===== config.mk =====
export PLATFORM = asap7
export DESIGN_NAME = limn2600_interval_timer
export DESIGN_NICKNAME = d
export VERILOG_FILES = /design/src/rtl/limn2600_interval_timer.sv
export SDC_FILE = /design/constraint.sdc
export NUM_CORES = 1
export LEC_CHECK = 0
export ABC_AREA = 1
export ABC_CLOCK_PERIOD_IN_PS = 460
export BUFFER_PORTS_ARGS = -buffer_cell BUFx2_ASAP7_75t_R
export CAP_MARGIN = 20
export CORE_ASPECT_RATIO = 1.5
export CORE_MARGIN = 1.2
export CORE_UTILIZATION = 64
export CORNER = TC
export CTS_BUF_LIST = BUFx16f_ASAP7_75t_R
export DETAILED_ROUTE_END_ITERATION = 10
export PLACE_DENSITY = 0.93
export SLEW_MARGIN = 30
export SYNTH_ARGS = -nofsm -noshare
export SYNTH_HDL_FRONTEND = slang
export SYNTH_SLANG_ARGS = --single-unit

===== constraint.sdc =====
# times in ps, capacitances in fF
create_clock -name clk -period 460 [get_ports clk]
set_input_delay 46 -clock clk [delete_from_list [all_inputs] [get_ports clk]]
set_output_delay 46 -clock clk [all_outputs]
set_load 1 [all_outputs]

===== src/rtl/limn2600_interval_timer.sv =====
// Limn2600 interval timer: prescaled 32-bit down-counter on the CPU bus.
// Drives the system irq line from a latched pending flag.
module limn2600_interval_timer #(
  parameter logic [31:0] BASE     = 32'hF800_0000,
  parameter int          PRESCALE = 4
) (
  input  logic        clk,
  input  logic        rst,
  input  logic        cs,
  input  logic        we,
  input  logic [31:0] addr,
  input  logic [31:0] data_in,
  output logic [31:0] data_out,
  output logic        rdy,
  output logic        irq
);

  localparam int PW = (PRESCALE > 1) ? $clog2(PRESCALE) : 1;
  localparam logic [PW-1:0] PMAX = PW'(PRESCALE - 1);

  typedef enum logic [1:0] {
    IDLE,
    RESP,
    HOLD
  } state_t;

  state_t state;
  state_t state_nx;

  logic          en;
  logic          ie;
  logic          auto;
  logic          pend;
  logic [31:0]   reload;
  logic [31:0]   count;
  logic [PW-1:0] presc;
  logic [31:0]   rd_val;

  logic       hit;
  logic [1:0] sel;
  logic       wr_ctrl;
  logic       wr_reload;
  logic       wr_count;
  logic       wr_status;
  logic       tick;
  logic       tick_ok;
  logic       expire;
  logic       unused_bits;

  assign unused_bits = ^addr[1:0];

  assign sel = addr[3:2];
  assign hit = (state == IDLE) && cs
             && (addr[31:4] == BASE[31:4]);

  assign wr_ctrl   = hit && we && (sel == 2'd0);
  assign wr_reload = hit && we && (sel == 2'd1);
  assign wr_count  = hit && we && (sel == 2'd2);
  assign wr_status = hit && we && (sel == 2'd3);

  // A CTRL or COUNT write in the tick cycle swallows that tick.
  assign tick    = en && (presc == PMAX);
  assign tick_ok = tick && !wr_ctrl && !wr_count;
  assign expire  = tick_ok && (count <= 32'd1);

  assign rdy = (state == RESP);
  assign irq = pend & ie;

  always_ff @(posedge clk) begin
    if (rst) state <= IDLE;
    else     state <= state_nx;
  end

  always_comb begin
    state_nx = state;
    unique case (state)
      IDLE:    if (hit) state_nx = RESP;
      RESP:    state_nx = HOLD;
      HOLD:    if (!cs) state_nx = IDLE;
      default: state_nx = IDLE;
    endcase
  end

  always_comb begin
    rd_val = '0;
    unique case (sel)
      2'd0: rd_val = {29'd0, auto, ie, en};
      2'd1: rd_val = reload;
      2'd2: rd_val = count;
      2'd3: rd_val = {31'd0, pend};
      default: rd_val = '0;
    endcase
  end

  always_ff @(posedge clk) begin
    if (rst) begin
      en       <= 1'b0;
      ie       <= 1'b0;
      auto     <= 1'b0;
      pend     <= 1'b0;
      reload   <= '0;
      count    <= '0;
      presc    <= '0;
      data_out <= '0;
    end else begin
      if (hit && !we) data_out <= rd_val;

      if (wr_ctrl || !en || tick) presc <= '0;
      else                        presc <= presc + PW'(1);

      if (tick_ok) begin
        if (count > 32'd1) begin
          count <= count - 32'd1;
        end else begin
          pend <= 1'b1;
          if (auto) begin
            count <= reload;
          end else begin
            count <= '0;
            en    <= 1'b0;
          end
        end
      end

      if (wr_ctrl) begin
        en   <= data_in[0];
        ie   <= data_in[1];
        auto <= data_in[2];
      end
      if (wr_reload) reload <= data_in;
      if (wr_count)  count  <= data_in;
      // An expiry in the same cycle keeps PEND set.
      if (wr_status && data_in[0] && !expire) pend <= 1'b0;
    end
  end

endmodule


==> results.rst, run 1 <==
.. list-table::
   :header-rows: 1

   * - Metric
     - Value
   * - Timing startpoint of the critical path
     - state[0]
   * - Largest net degree at the start of global routing
     - 70
   * - Number of buffers inserted to repair setup after CTS
     - 0
   * - Fmax
     - 2.54 GHz
   * - Slowest cell delay on critical path
     - 68 ps
   * - # H-tree levels
     - 3
   * - Endpoint of the worst register-to-register path
     - count[11]
   * - Maximum capacitance violations
     - 0
   * - Area growth from synthesis to layout
     - 12.3%
   * - Total Die Area
     - 221 um2
   * - Capturing element type of the critical path
     - flop
   * - Hold depth
     - 3
   * - Critical Path Fanout Max
     - 19
   * - Overall global routing resource usage
     - 11.4%
   * - Critical-path cell list
     - AND2x4 -> NAND2x1 -> NOR2x1 -> NAND2x2 -> NOR2x2 -> NAND2x2 -> NOR2x2 -> NOR2x2 -> BUFx6f -> AO21x1 -> AOI21x1
   * - Time the worst path needs with I/O delays and setup
     - 394 ps
   * - Post-route clock skew
     - 7.05 ps
   * - Unrepaired setup endpoints after global routing
     - false
   * - Final RePlAce weighted congestion
     - 0.593
   * - Worst vdd rail ir drop
     - 0.00366 V
   * - Slack of the worst reg-to-reg path
     - 66 ps
   * - Source-to-sink clock delay at the later pin of the worst-skew pair
     - 51 ps
   * - Placement row count
     - 55
   * - Port-buffer cells
     - 99
   * - Required time of the worst setup path
     - 497 ps
   * - Type of the worst setup path
     - reg2reg
   * - Total of endpoints with negative setup slack in the final report
     - 0
   * - Max-slew headroom at the worst pin
     - 54.5%
   * - DR iter-0 viols
     - 173
   * - Root cell of the clock tree
     - BUFx16f
   * - Vias after detailed routing
     - 7323
   * - Part of the Yosys area used for sequential elements
     - 30.6%
   * - Final worst path period share
     - 85.6%
   * - Cell accounting for the most synthesized area
     - DFFHQNx1
   * - Power density over cell area
     - 5280 nW/um2
   * - Worst Reg-to-Reg Cells
     - 11
   * - Data arrival time of the critical path
     - 430 ps
   * - Biggest area contributors in the synthesized netlist
     - DFFHQNx1 31%, NAND2x1 12%, OA211x2 7.5%
   * - Cts-stage hold buffer count
     - 0
   * - Hold Path Origin
     - data_in[21]
   * - Final design instance area without fill
     - 111 um2
   * - Leak pwr
     - 107 nW
   * - Initial DRT Pass Iterations
     - 4
   * - First-pass GRT wire length
     - 3320 um
   * - Avg Inst Size Synth
     - 0.117 um2
   * - Total Power
     - 587 uW
   * - TritonCTS buffer count
     - 9
   * - Die extent in x
     - 12.6 um
   * - Instance count on the critical path
     - 11
   * - Max Transition Viols Final
     - 0
   * - CP Buf/Inv Count
     - 1
   * - WL/cell
     - 1.99 um
   * - Count of nets left with antenna violations after detail routing
     - 0
   * - Critical register-to-register path startpoint
     - state[0]
   * - Number of nets in the final layout
     - 990
   * - Crit-path most repeated cell
     - NOR2x2
   * - Vertical die dimension
     - 17.6 um
   * - Startpoint Class
     - flop
   * - Longest Clk Path Bufs
     - 2
   * - Distinct cell type count after synthesis
     - 34
   * - Top-level port count
     - 102
   * - Drt drc
     - 0
   * - Area post-placement
     - 107 um2
   * - Worst Max-Slew Pin Slew
     - 146 ps
   * - Final TNS setup
     - 0 ps
   * - Slowest CP cell
     - DFFHQNx1
   * - Effective utilization at floorplan
     - 66.0%
   * - Antenna Cells
     - 0
   * - Least setup slack across all paths after layout
     - 66.3 ps
   * - Number of global-route vias before repair
     - 7225
   * - Total Wirelength
     - 2060 um
   * - Final-layout fill cell count
     - 721
   * - DP Worst Slack
     - 75.1 ps
   * - Overflow after GRT
     - 0
   * - Fin. Hold Viols
     - 0
   * - Category of cells accounting for the largest share of critical-path delay
     - simple AND/OR/NAND/NOR gates
   * - Resized Gates After CTS
     - 0
   * - Hold EP
     - count[21]
   * - Number of standard cells after synthesis
     - 843
   * - CTS tree
     - built
   * - Run status
     - finished, final reports clean
   * - Share of post-route cells with drive strength above 1
     - 27.5%
   * - Clock-pin slew reported for the worst setup and hold paths after clock tree synthesis
     - 15 ps
   * - Post-Route Utilization
     - 74.1%
   * - Number of nets produced by synthesis
     - 911
   * - Via density per instance
     - 7.06
   * - Number of register bits inferred by synthesis
     - 104
   * - Core footprint
     - 150 um2
   * - Clock sink total
     - 104
   * - Worst min path class
     - in2reg
   * - Half-perimeter wire length after placement
     - 1450 um
   * - Share of the synthesized area in the top cell type
     - 30.6%
   * - Yosys Warn Count
     - 1
   * - Netlist area before placement
     - 99.0 um2
[stage by stage]
| stage | cells | hold slack, ps |
|---|---|---|
| 6_report | 1037 | 20.4 |
| 5_1_grt | 1037 | 20.9 |
| 2_1_floorplan | 843 | 54.4 |
| 3_3_place_gp | 1021 | 65.7 |
| 3_5_place_dp | 1021 | 66.4 |
| 4_1_cts | 1037 | 22.1 |
[flip-flops by register name (all words and copies together) (netlist names)]
name      flops
auto          1
count        32
data_out     32
en            1
ie            1
pend          1
presc         2
reload       32
state         2
[worst register-to-register path, stage delays in order (launching register included)]
cell and delay (ps):
DFFHQNx1 68, AND2x4 31, NAND2x1 11, NOR2x1 16, NAND2x2 15, NOR2x2 23
NAND2x2 18, NOR2x2 38, NOR2x2 62, BUFx6f 51, AO21x1 33, AOI21x1 14
[power by group]
part | switching, mW | total, mW | internal (mW) | leakage (nW)
combinational | 0.0237 | 0.0378 | 0.0141 | 78.2
sequential | 0.000000000288 | 0.270 | 0.270 | 22.7
clock | 0.112 | 0.280 | 0.168 | 6.05
[final cells by class]
class                           count  area [um2]  area share [%]
Clock inverter                      5       0.598           0.538
Sequential cell                   104        30.3            27.3
Timing Repair Buffer              109        8.21            7.38
Inverter                          158        6.95            6.25
Tap cell                          110        3.21            2.88
Multi-Input combinational cell    540        58.4            52.5
Clock buffer                       11        3.53            3.17
[logic make-up after synthesis]
kind of cell,Yosys count,share of synthesized area (%)
compound gates,233,28.3
xor+xnor,16,2.61
buf+inv,199,10.5
flops,104,30.6
simple gates,291,28.0
[layer usage]
layer | track usage (%) | routed length (um)
M2 | 21.1 | 618
M3 | 26.5 | 1120
M5 | 4.02 | 97
M7 | 0 | 0
M6 | 0 | 0
M4 | 3.43 | 229
[placed cells by master (no fill, tap or decap), types with 10 or more instances in the layout]
cell	count
NOR2x1	83
NAND2x2	10
AND3x1	10
AO21x1	40
AOI22x1	20
BUFx2	99
OAI21x1	23
AOI21x1	26
AOI221x1	11
BUFx16f	11
OA21x2	12
XOR2x2	14
NAND2x1	136
INVx1	155
AND2x2	16
OA211x2	64
DFFHQNx1	104
AO22x1	31
[worst max-delay path by stage]
| stage | endpoint | slack (ps) |
|---|---|---|
| 3_3_place_gp | count[17] | 79 |
| 6_report | count[11] | 66 |
| 5_1_grt | count[11] | 58 |
| 3_5_place_dp | count[11] | 75 |
| 2_1_floorplan | en | 146 |
| 4_1_cts | count[11] | 75 |
[cells in the mapped netlist]
cell and count:
NAND3x1 8, INVx2 2, BUFx4f 2, NOR2x1 83, AND4x1 1, AO221x1 1
DFFHQNx1 104, OA211x2 64, AOI221x1 11, AOI21x1 26, AND3x1 10, OAI21x1 23
BUFx3 8, INVx1 156, OR4x1 3, AO22x1 31, BUFx6f 3, OA21x2 12
NAND2x1 136, OAI22x1 3, AND2x2 16, AOI211x1 2, XOR2x1 1, XOR2x2 14
OR3x1 7, NAND2x2 10, AOI22x1 20, NOR2x2 8, BUFx2 28, NOR3x1 7
OR2x2 1, AND2x4 1, XNOR2x2 1, AO21x1 40
Note: power is estimated with default switching activity, not from simulation.
==> run 2: changes to the inputs <==
--- a/config.mk
+++ b/config.mk
@@ -7,15 +7,15 @@
 export LEC_CHECK = 0
 export ABC_AREA = 1
 export ABC_CLOCK_PERIOD_IN_PS = 460
-export BUFFER_PORTS_ARGS = -buffer_cell BUFx2_ASAP7_75t_R
 export CAP_MARGIN = 20
 export CORE_ASPECT_RATIO = 1.5
 export CORE_MARGIN = 1.2
-export CORE_UTILIZATION = 64
+export CORE_UTILIZATION = 65
 export CORNER = TC
 export CTS_BUF_LIST = BUFx16f_ASAP7_75t_R
 export DETAILED_ROUTE_END_ITERATION = 10
-export PLACE_DENSITY = 0.93
+export DONT_BUFFER_PORTS = 1
+export PLACE_DENSITY = 0.89
 export SLEW_MARGIN = 30
 export SYNTH_ARGS = -nofsm -noshare
 export SYNTH_HDL_FRONTEND = slang
==> run 2 against run 1 <==
Net effect: sequential share of layout area grew 1.8 points; die area shrank 1.3%; setup slack is essentially flat; clock power grew 4%; core utilization shrank 3.9 points; critical endpoint is now count[26].
==> results.rst, run 2 (synthesis gave the netlist of run 1 again) <==
.. list-table::
   :header-rows: 1

   * - Metric
     - Value
   * - Placement row count
     - 55 (unchanged)
   * - Final RePlAce weighted congestion
     - 0.586 (was 0.593)
   * - Via density per instance
     - 7.53 (was 7.06)
   * - Max Transition Viols Final
     - 0 (unchanged)
   * - Maximum capacitance violations
     - 0 (unchanged)
   * - M3 routed wirelength
     - 1160 um (was 1120 um)
   * - Comb power frac
     - 3.8% (was 6.4%)
   * - M4 wire len
     - 241 um (was 229 um)
   * - Number of global-route vias before repair
     - 6846 (was 7225)
   * - Area growth from synthesis to layout
     - 5.21% (was 12.3%)
   * - WL/cell
     - 2.27 um (was 1.99 um)
   * - Antenna Cells
     - 0 (unchanged)
   * - Count of nets left with antenna violations after detail routing
     - 0 (unchanged)
   * - Source-to-sink clock delay at the later pin of the worst-skew pair
     - 51 ps (about the same)
   * - Power density over cell area
     - 5600 nW/um2 (was 5280 nW/um2)
   * - TritonCTS buffer count
     - 9 (unchanged)
   * - Leak pwr
     - 98.0 nW (was 107 nW)
   * - Vertical die dimension
     - 17.5 um (was 17.6 um)
   * - Cell Int Power
     - 448 uW (was 452 uW)
   * - Overall global routing resource usage
     - 11.8% (was 11.4%)
   * - Clock-pin slew reported for the worst setup and hold paths after clock tree synthesis
     - 15 ps (about the same)
   * - Most common cell after layout, fill and taps aside
     - INVx1 (unchanged)
   * - Critical Path Fanout Max
     - 26 (was 19)
   * - Final TNS setup
     - 0 ps (unchanged)
   * - Total Die Area
     - 219 um2 (was 221 um2)
   * - M2 Routed Length
     - 623 um (was 618 um)
   * - Top-level port count
     - 102 (unchanged)
   * - Total of endpoints with negative setup slack in the final report
     - 0 (unchanged)
   * - Core footprint
     - 148 um2 (was 150 um2)
   * - Initial DRT Pass Iterations
     - 4 (unchanged)
   * - Most used cells in the layout excluding fill and tap cells
     - 155 x INVx1, 136 x NAND2x1, 104 x DFFHQNx1 (unchanged)
   * - Effective utilization at floorplan
     - 66.8% (was 66.0%)
   * - Unrepaired setup endpoints after global routing
     - false (unchanged)
   * - Clock sink total
     - 104 (unchanged)
   * - First-pass GRT wire length
     - 3310 um (was 3320 um)
   * - Max-slew headroom at the worst pin
     - 36.6% (was 54.5%)
   * - Run status
     - finished, final reports clean (unchanged)
   * - Port-buffer cells
     - 0 (was 99)
   * - Startpoint Class
     - flop (unchanged)
   * - Data arrival time of the critical path
     - 437 ps (was 430 ps)
   * - Half-perimeter wire length after placement
     - 1520 um (was 1450 um)
   * - Power share of the sequential group
     - 46.1% (was 45.9%)
   * - DR iter-0 viols
     - 138 (was 173)
   * - Placed cells
     - 921 (was 1021)
   * - Area post-placement
     - 99.6 um2 (was 107 um2)
   * - Time the worst path needs with I/O delays and setup
     - 394 ps (about the same)
   * - CTS tree
     - built (unchanged)
   * - Hold depth
     - 2 (was 3)
   * - Final design instance area without fill
     - 104 um2 (was 111 um2)
   * - Share of post-route cells with drive strength above 1
     - 18.8% (was 27.5%)
   * - Total Wirelength
     - 2130 um (was 2060 um)
   * - Drt drc
     - 0 (unchanged)
   * - Largest net degree at the start of global routing
     - 70 (unchanged)
   * - Fmax
     - 2.54 GHz (about the same)
   * - Post-route clock skew
     - 5.31 ps (was 7.05 ps)
   * - Fin. Hold Viols
     - 0 (unchanged)
   * - Number of nets in the final layout
     - 891 (was 990)
   * - Worst min path class
     - in2reg (unchanged)
   * - Root cell of the clock tree
     - BUFx16f (unchanged)
   * - Final worst path period share
     - 85.6% (about the same)
   * - Overflow after GRT
     - 0 (unchanged)
   * - Least setup slack across all paths after layout
     - 66.4 ps (was 66.3 ps)
   * - Minimum hold slack
     - 2.54 ps (was 20.4 ps)
   * - Clock power frac
     - 50.1% (was 47.7%)
   * - Die extent in x
     - 12.5 um (was 12.6 um)
   * - Longest Clk Path Bufs
     - 2 (unchanged)
   * - Registers with the most flip-flops
     - count: 32 flops, data_out: 32 flops, reload: 32 flops (unchanged)
   * - Worst Max-Slew Pin Slew
     - 203 ps (was 146 ps)
   * - Non-Filler Instances
     - 938 (was 1037)
   * - Worst Reg-to-Reg Cells
     - 11 (unchanged)
   * - DP Worst Slack
     - 74.5 ps (was 75.1 ps)
   * - Vias after detailed routing
     - 7062 (was 7323)
   * - Worst vdd rail ir drop
     - 0.00284 V (was 0.00366 V)
   * - NetSw
     - 136 uW (was 135 uW)
   * - Required time of the worst setup path
     - 503 ps (was 497 ps)
   * - Type of the worst setup path
     - reg2reg (unchanged)
   * - # H-tree levels
     - 3 (unchanged)
   * - Switching Fraction
     - 23.2% (was 23.0%)
   * - Capturing element type of the critical path
     - flop (unchanged)
## run 2: final timing paths
path / end / slack (ps) / start
worst max-delay path: count[26] / 66 / state[0]
worst min-delay path: count[15] / 3 / data_in[15]
worst max register to register: count[26] / 66 / state[0]
worst min register to register: presc[0] / 67 / presc[0]
## run 2: cell type report
| type | count | area (um2) |
|---|---|---|
| clock buffers | 11 | 3.53 |
| clock inverters | 5 | 0.962 |
| fillers | 717 | 44.1 |
| inverters | 158 | 6.95 |
| multi-input cells | 540 | 58.4 |
| flip-flops and latches | 104 | 30.3 |
| well taps | 110 | 3.21 |
| repair buffers | 10 | 0.860 |
## run 2: power by group through the flow
stage / Sequential [mW] / Clock, mW / Combinational [mW]
final: 0.269 / 0.292 / 0.0222
after global placement: 0.277 / 0 / 0.0203
after floorplan: 0.277 / 0 / 0.0213
after CTS: 0.270 / 0.290 / 0.0220
after global routing: 0.269 / 0.299 / 0.0232
after detailed placement: 0.277 / 0 / 0.0209
## run 2: what timing repair did
item | in CTS | in global routing
gates resized for setup | 0 | 0
hold buffers | 1 | 0
endpoints found under the hold margin | 13 | 0
setup buffers | 0 | 0
## run 2: through the flow
step	total power [mW]	util, %
2_1_floorplan	0.299	-
3_3_place_gp	0.298	67.2
3_5_place_dp	0.298	67.2
4_1_cts	0.582	70.2
5_1_grt	0.591	70.2
6_report	0.584	70.2
## run 2: worst max-delay path, cell delays in order (launching register included)
cell and delay (ps):
DFFHQNx1 66, AND2x4 31, NAND2x1 12, NOR2x1 16, NAND2x2 20, NOR2x2 21, NAND2x2 21, NOR2x2 15
BUFx3 49, NOR2x2 68, AND3x1 44, NOR2x1 13
## run 2: per-layer routing
layer | vias to the layer above | global-route usage (%) | share of wire (%)
M4 | 83 | 3.93 | 11
M3 | 497 | 27.2 | 55
M5 | 0 | 3.77 | 4.8
M2 | 3774 | 22.0 | 29
M6 | 0 | 0 | 0
M1 | 2708 | - | -
M7 | - | 0 | 0
==> run 3: changes to the inputs <==
--- a/config.mk
+++ b/config.mk
@@ -12,10 +12,9 @@
 export CORE_MARGIN = 1.2
 export CORE_UTILIZATION = 65
 export CORNER = TC
-export CTS_BUF_LIST = BUFx16f_ASAP7_75t_R
 export DETAILED_ROUTE_END_ITERATION = 10
 export DONT_BUFFER_PORTS = 1
-export PLACE_DENSITY = 0.89
+export PLACE_DENSITY = 0.84
 export SLEW_MARGIN = 30
 export SYNTH_ARGS = -nofsm -noshare
 export SYNTH_HDL_FRONTEND = slang
==> run 3 against run 2 <==
Net effect: the flow now finishes with violations (hold timing); total power fell by 17%; setup slack got worse by 8.2 ps; first-iteration DRC count fell by 9.4%; critical path depth rose by 1; register-to-register slack got worse by 8 ps; maximum frequency fell by 2.0%; sequential power fell by 1%; global-route usage fell by 0.22 points; via count rose by 2.1%; cell count rose by 3.3%; critical endpoint is now count[28]; largest cell class unchanged.
==> results.rst, run 3 (synthesis gave the netlist of run 1 again) <==
.. list-table::
   :header-rows: 1

   * - Metric
     - Value
   * - Run status
     - complete, but fails checks (was finished, final reports clean)
   * - Violated checks
     - hold timing
   * - Share of post-route cells with drive strength above 1
     - 21.8% (was 18.8%)
   * - Antenna Cells
     - 0 (unchanged)
   * - CP Buf/Inv Count
     - 2 (was 1)
   * - Final-layout fill cell count
     - 795 (was 717)
   * - Resized Gates After CTS
     - 0 (unchanged)
   * - Max-slew headroom at the worst pin
     - 36.1% (was 36.6%)
   * - Root cell of the clock tree
     - BUFx4 (was BUFx16f)
   * - # H-tree levels
     - 3 (unchanged)
   * - Final design instance area without fill
     - 104 um2 (about the same)
   * - Switching Fraction
     - 23.4% (was 23.2%)
   * - Number of global-route vias before repair
     - 6969 (was 6846)
   * - NetSw
     - 113 uW (was 136 uW)
   * - Slowest CP cell
     - DFFHQNx1 (was NOR2x2)
   * - Final worst path period share
     - 87.3% (was 85.6%)
   * - Fin. Hold Viols
     - 1 (was 0)
   * - Clock-pin slew reported for the worst setup and hold paths after clock tree synthesis
     - 33 ps (was 15 ps)
   * - Cts-stage hold buffer count
     - 29 (was 1)
   * - Slack of the worst reg-to-reg path
     - 58 ps (was 66 ps)
   * - Count of nets left with antenna violations after detail routing
     - 0 (unchanged)
   * - Time the worst path needs with I/O delays and setup
     - 402 ps (was 394 ps)
   * - Critical-path cell list
     - AND2x4 -> NAND2x1 -> NOR2x1 -> NAND2x2 -> NOR2x2 -> NAND2x2 -> NOR2x2 -> NOR2x2 -> BUFx6f -> AOI22x1 -> BUFx2 -> AOI21x1 (was AND2x4 -> NAND2x1 -> NOR2x1 -> NAND2x2 -> NOR2x2 -> NAND2x2 -> NOR2x2 -> BUFx3 -> NOR2x2 -> AND3x1 -> NOR2x1)
   * - Vias after detailed routing
     - 7207 (was 7062)
   * - Worst vdd rail ir drop
     - 0.00357 V (was 0.00284 V)
   * - Half-perimeter wire length after placement
     - 1460 um (was 1520 um)
   * - Most common cell after layout, fill and taps aside
     - INVx1 (unchanged)
   * - Placement row count
     - 55 (unchanged)
   * - Worst Max-Slew Pin Slew
     - 204 ps (was 203 ps)
   * - Port-buffer cells
     - 0 (unchanged)
   * - WL/cell
     - 2.15 um (was 2.27 um)
   * - Die extent in x
     - 12.5 um (unchanged)
   * - Power density over cell area
     - 4630 nW/um2 (was 5600 nW/um2)
   * - Critical Path Fanout Max
     - 19 (was 26)
   * - Final TNS setup
     - 0 ps (unchanged)
   * - Via density per instance
     - 7.44 (was 7.53)
   * - TritonCTS buffer count
     - 9 (unchanged)
   * - Leak pwr
     - 97.9 nW (was 98.0 nW)
   * - Hold depth
     - 4 (was 2)
   * - Slowest cell delay on critical path
     - 72 ps (was 68 ps)
   * - Vertical die dimension
     - 17.5 um (unchanged)
   * - Crit-path most repeated cell
     - NOR2x2 (unchanged)
   * - Worst min path class
     - in2reg (unchanged)
   * - Capturing element type of the critical path
     - flop (unchanged)
   * - Timing startpoint of the critical path
     - state[0] (unchanged)
   * - M2 Track Usage GR
     - 22.5% (was 22.0%)
   * - Maximum capacitance violations
     - 0 (unchanged)
   * - Longest Clk Path Bufs
     - 2 (unchanged)
   * - M4 layer usage reported by global route
     - 3.00% (was 3.93%)
   * - Instance count on the critical path
     - 12 (was 11)
   * - Data arrival time of the critical path
     - 454 ps (was 437 ps)
   * - M2 Routed Length
     - 642 um (was 623 um)
   * - Fmax
     - 2.49 GHz (was 2.54 GHz)
   * - Final RePlAce weighted congestion
     - 0.573 (was 0.586)
   * - Post-route clock skew
     - 5.93 ps (was 5.31 ps)
   * - Number of nets in the final layout
     - 922 (was 891)
   * - Registers with the most flip-flops
     - count: 32 flops, data_out: 32 flops, reload: 32 flops (unchanged)
   * - GRT busiest layer
     - M3 (unchanged)
   * - Critical register-to-register path startpoint
     - state[0] (unchanged)
   * - Capturing instance or port of the critical path
     - count[28] (was count[26])
   * - M4 wire len
     - 214 um (was 241 um)
   * - Area growth from synthesis to layout
     - 5.49% (was 5.21%)
   * - Most used cells in the layout excluding fill and tap cells
     - 155 x INVx1, 136 x NAND2x1, 104 x DFFHQNx1 (unchanged)
   * - Comb power frac
     - 5.6% (was 3.8%)
   * - M3 track demand over resource in global routing
     - 27.1% (was 27.2%)
   * - CTS tree
     - built (unchanged)
   * - Total of endpoints with negative setup slack in the final report
     - 0 (unchanged)
   * - Required time of the worst setup path
     - 512 ps (was 503 ps)
   * - Unrepaired setup endpoints after global routing
     - false (unchanged)
   * - Startpoint Class
     - flop (unchanged)
   * - Max Transition Viols Final
     - 0 (unchanged)
   * - Cell Int Power
     - 370 uW (was 448 uW)
   * - Total Die Area
     - 219 um2 (unchanged)
   * - M3 routed wirelength
     - 1140 um (was 1160 um)
   * - DR iter-0 viols
     - 125 (was 138)
   * - Drt drc
     - 0 (unchanged)
   * - Power share of the sequential group
     - 54.9% (was 46.1%)
   * - Core footprint
     - 148 um2 (unchanged)
   * - Endpoint of the worst register-to-register path
     - count[28] (was count[26])
   * - First-pass GRT wire length
     - 3300 um (was 3310 um)
   * - Category of cells accounting for the largest share of critical-path delay
     - simple AND/OR/NAND/NOR gates (unchanged)
   * - Worst Reg-to-Reg Cells
     - 12 (was 11)
   * - Overall global routing resource usage
     - 11.6% (was 11.8%)
   * - Overflow after GRT
     - 0 (unchanged)
   * - Largest net degree at the start of global routing
     - 70 (unchanged)
   * - Effective utilization at floorplan
     - 66.8% (unchanged)
   * - Top-level port count
     - 102 (unchanged)
   * - Type of the worst setup path
     - reg2reg (unchanged)
   * - Area post-placement
     - 99.7 um2 (was 99.6 um2)
   * - Total Wirelength
     - 2080 um (was 2130 um)
   * - Number of buffers inserted to repair setup after CTS
     - 0 (unchanged)
   * - Clock sink total
     - 104 (unchanged)
   * - Clock power frac
     - 39.5% (was 50.1%)
   * - Source-to-sink clock delay at the later pin of the worst-skew pair
     - 69 ps (was 51 ps)
   * - Initial DRT Pass Iterations
     - 4 (unchanged)
   * - Minimum hold slack
     - -0.838 ps (was 2.54 ps)
## run 3: worst register-to-register path, stage by stage (launching register included)
cell and delay [ps]:
DFFHQNx1 72, AND2x4 31, NAND2x1 12, NOR2x1 16, NAND2x2 20, NOR2x2 21
NAND2x2 21, NOR2x2 31, NOR2x2 67, BUFx6f 45, AOI22x1 14, BUFx2 25
AOI21x1 12
## run 3: cell type report
type | instances | area (um2) | area share, %
inverters | 158 | 6.95 | 6.66
clock buffers | 13 | 2.11 | 2.02
multi-input cells | 540 | 58.4 | 55.9
well taps | 110 | 3.21 | 3.07
repair buffers | 41 | 3.22 | 3.08
clock inverters | 3 | 0.292 | 0.279
flip-flops and latches | 104 | 30.3 | 29.0
## run 3: per-layer routing
| metal | share of wire [%] | vias up |
|---|---|---|
| M4 | 10 | 79 |
| M1 | - | 2770 |
| M2 | 31 | 3876 |
| M7 | 0 | - |
| M5 | 3.9 | 0 |
| M6 | 0 | 0 |
| M3 | 55 | 482 |
## run 3: power groups by stage
stage	Clock, mW	Combinational [mW]	Sequential [mW]
3_3_place_gp	0	0.0204	0.277
6_report	0.191	0.0272	0.265
3_5_place_dp	0	0.0209	0.277
4_1_cts	0.190	0.0264	0.265
2_1_floorplan	0	0.0213	0.277
5_1_grt	0.197	0.0285	0.265
## run 3: worst min-delay path by stage
stage           startpoint         to
2_1_floorplan  data_in[19]  count[19]
3_3_place_gp           rst  count[29]
3_5_place_dp           rst  count[25]
4_1_cts        data_in[22]  count[22]
5_1_grt         data_in[3]   count[3]
6_report       data_in[11]  count[11]
## run 3: metrics by stage
step                      util [%]  setup WS, ps  cells  total power [mW]
final                         70.4          58.2    969             0.483
after global routing          70.4          43.7    969             0.491
after CTS                     70.2          64.5    965             0.482
after detailed placement      67.2          69.3    920             0.298
after global placement        67.2          71.8    920             0.298
after floorplan                  -           146    843             0.299
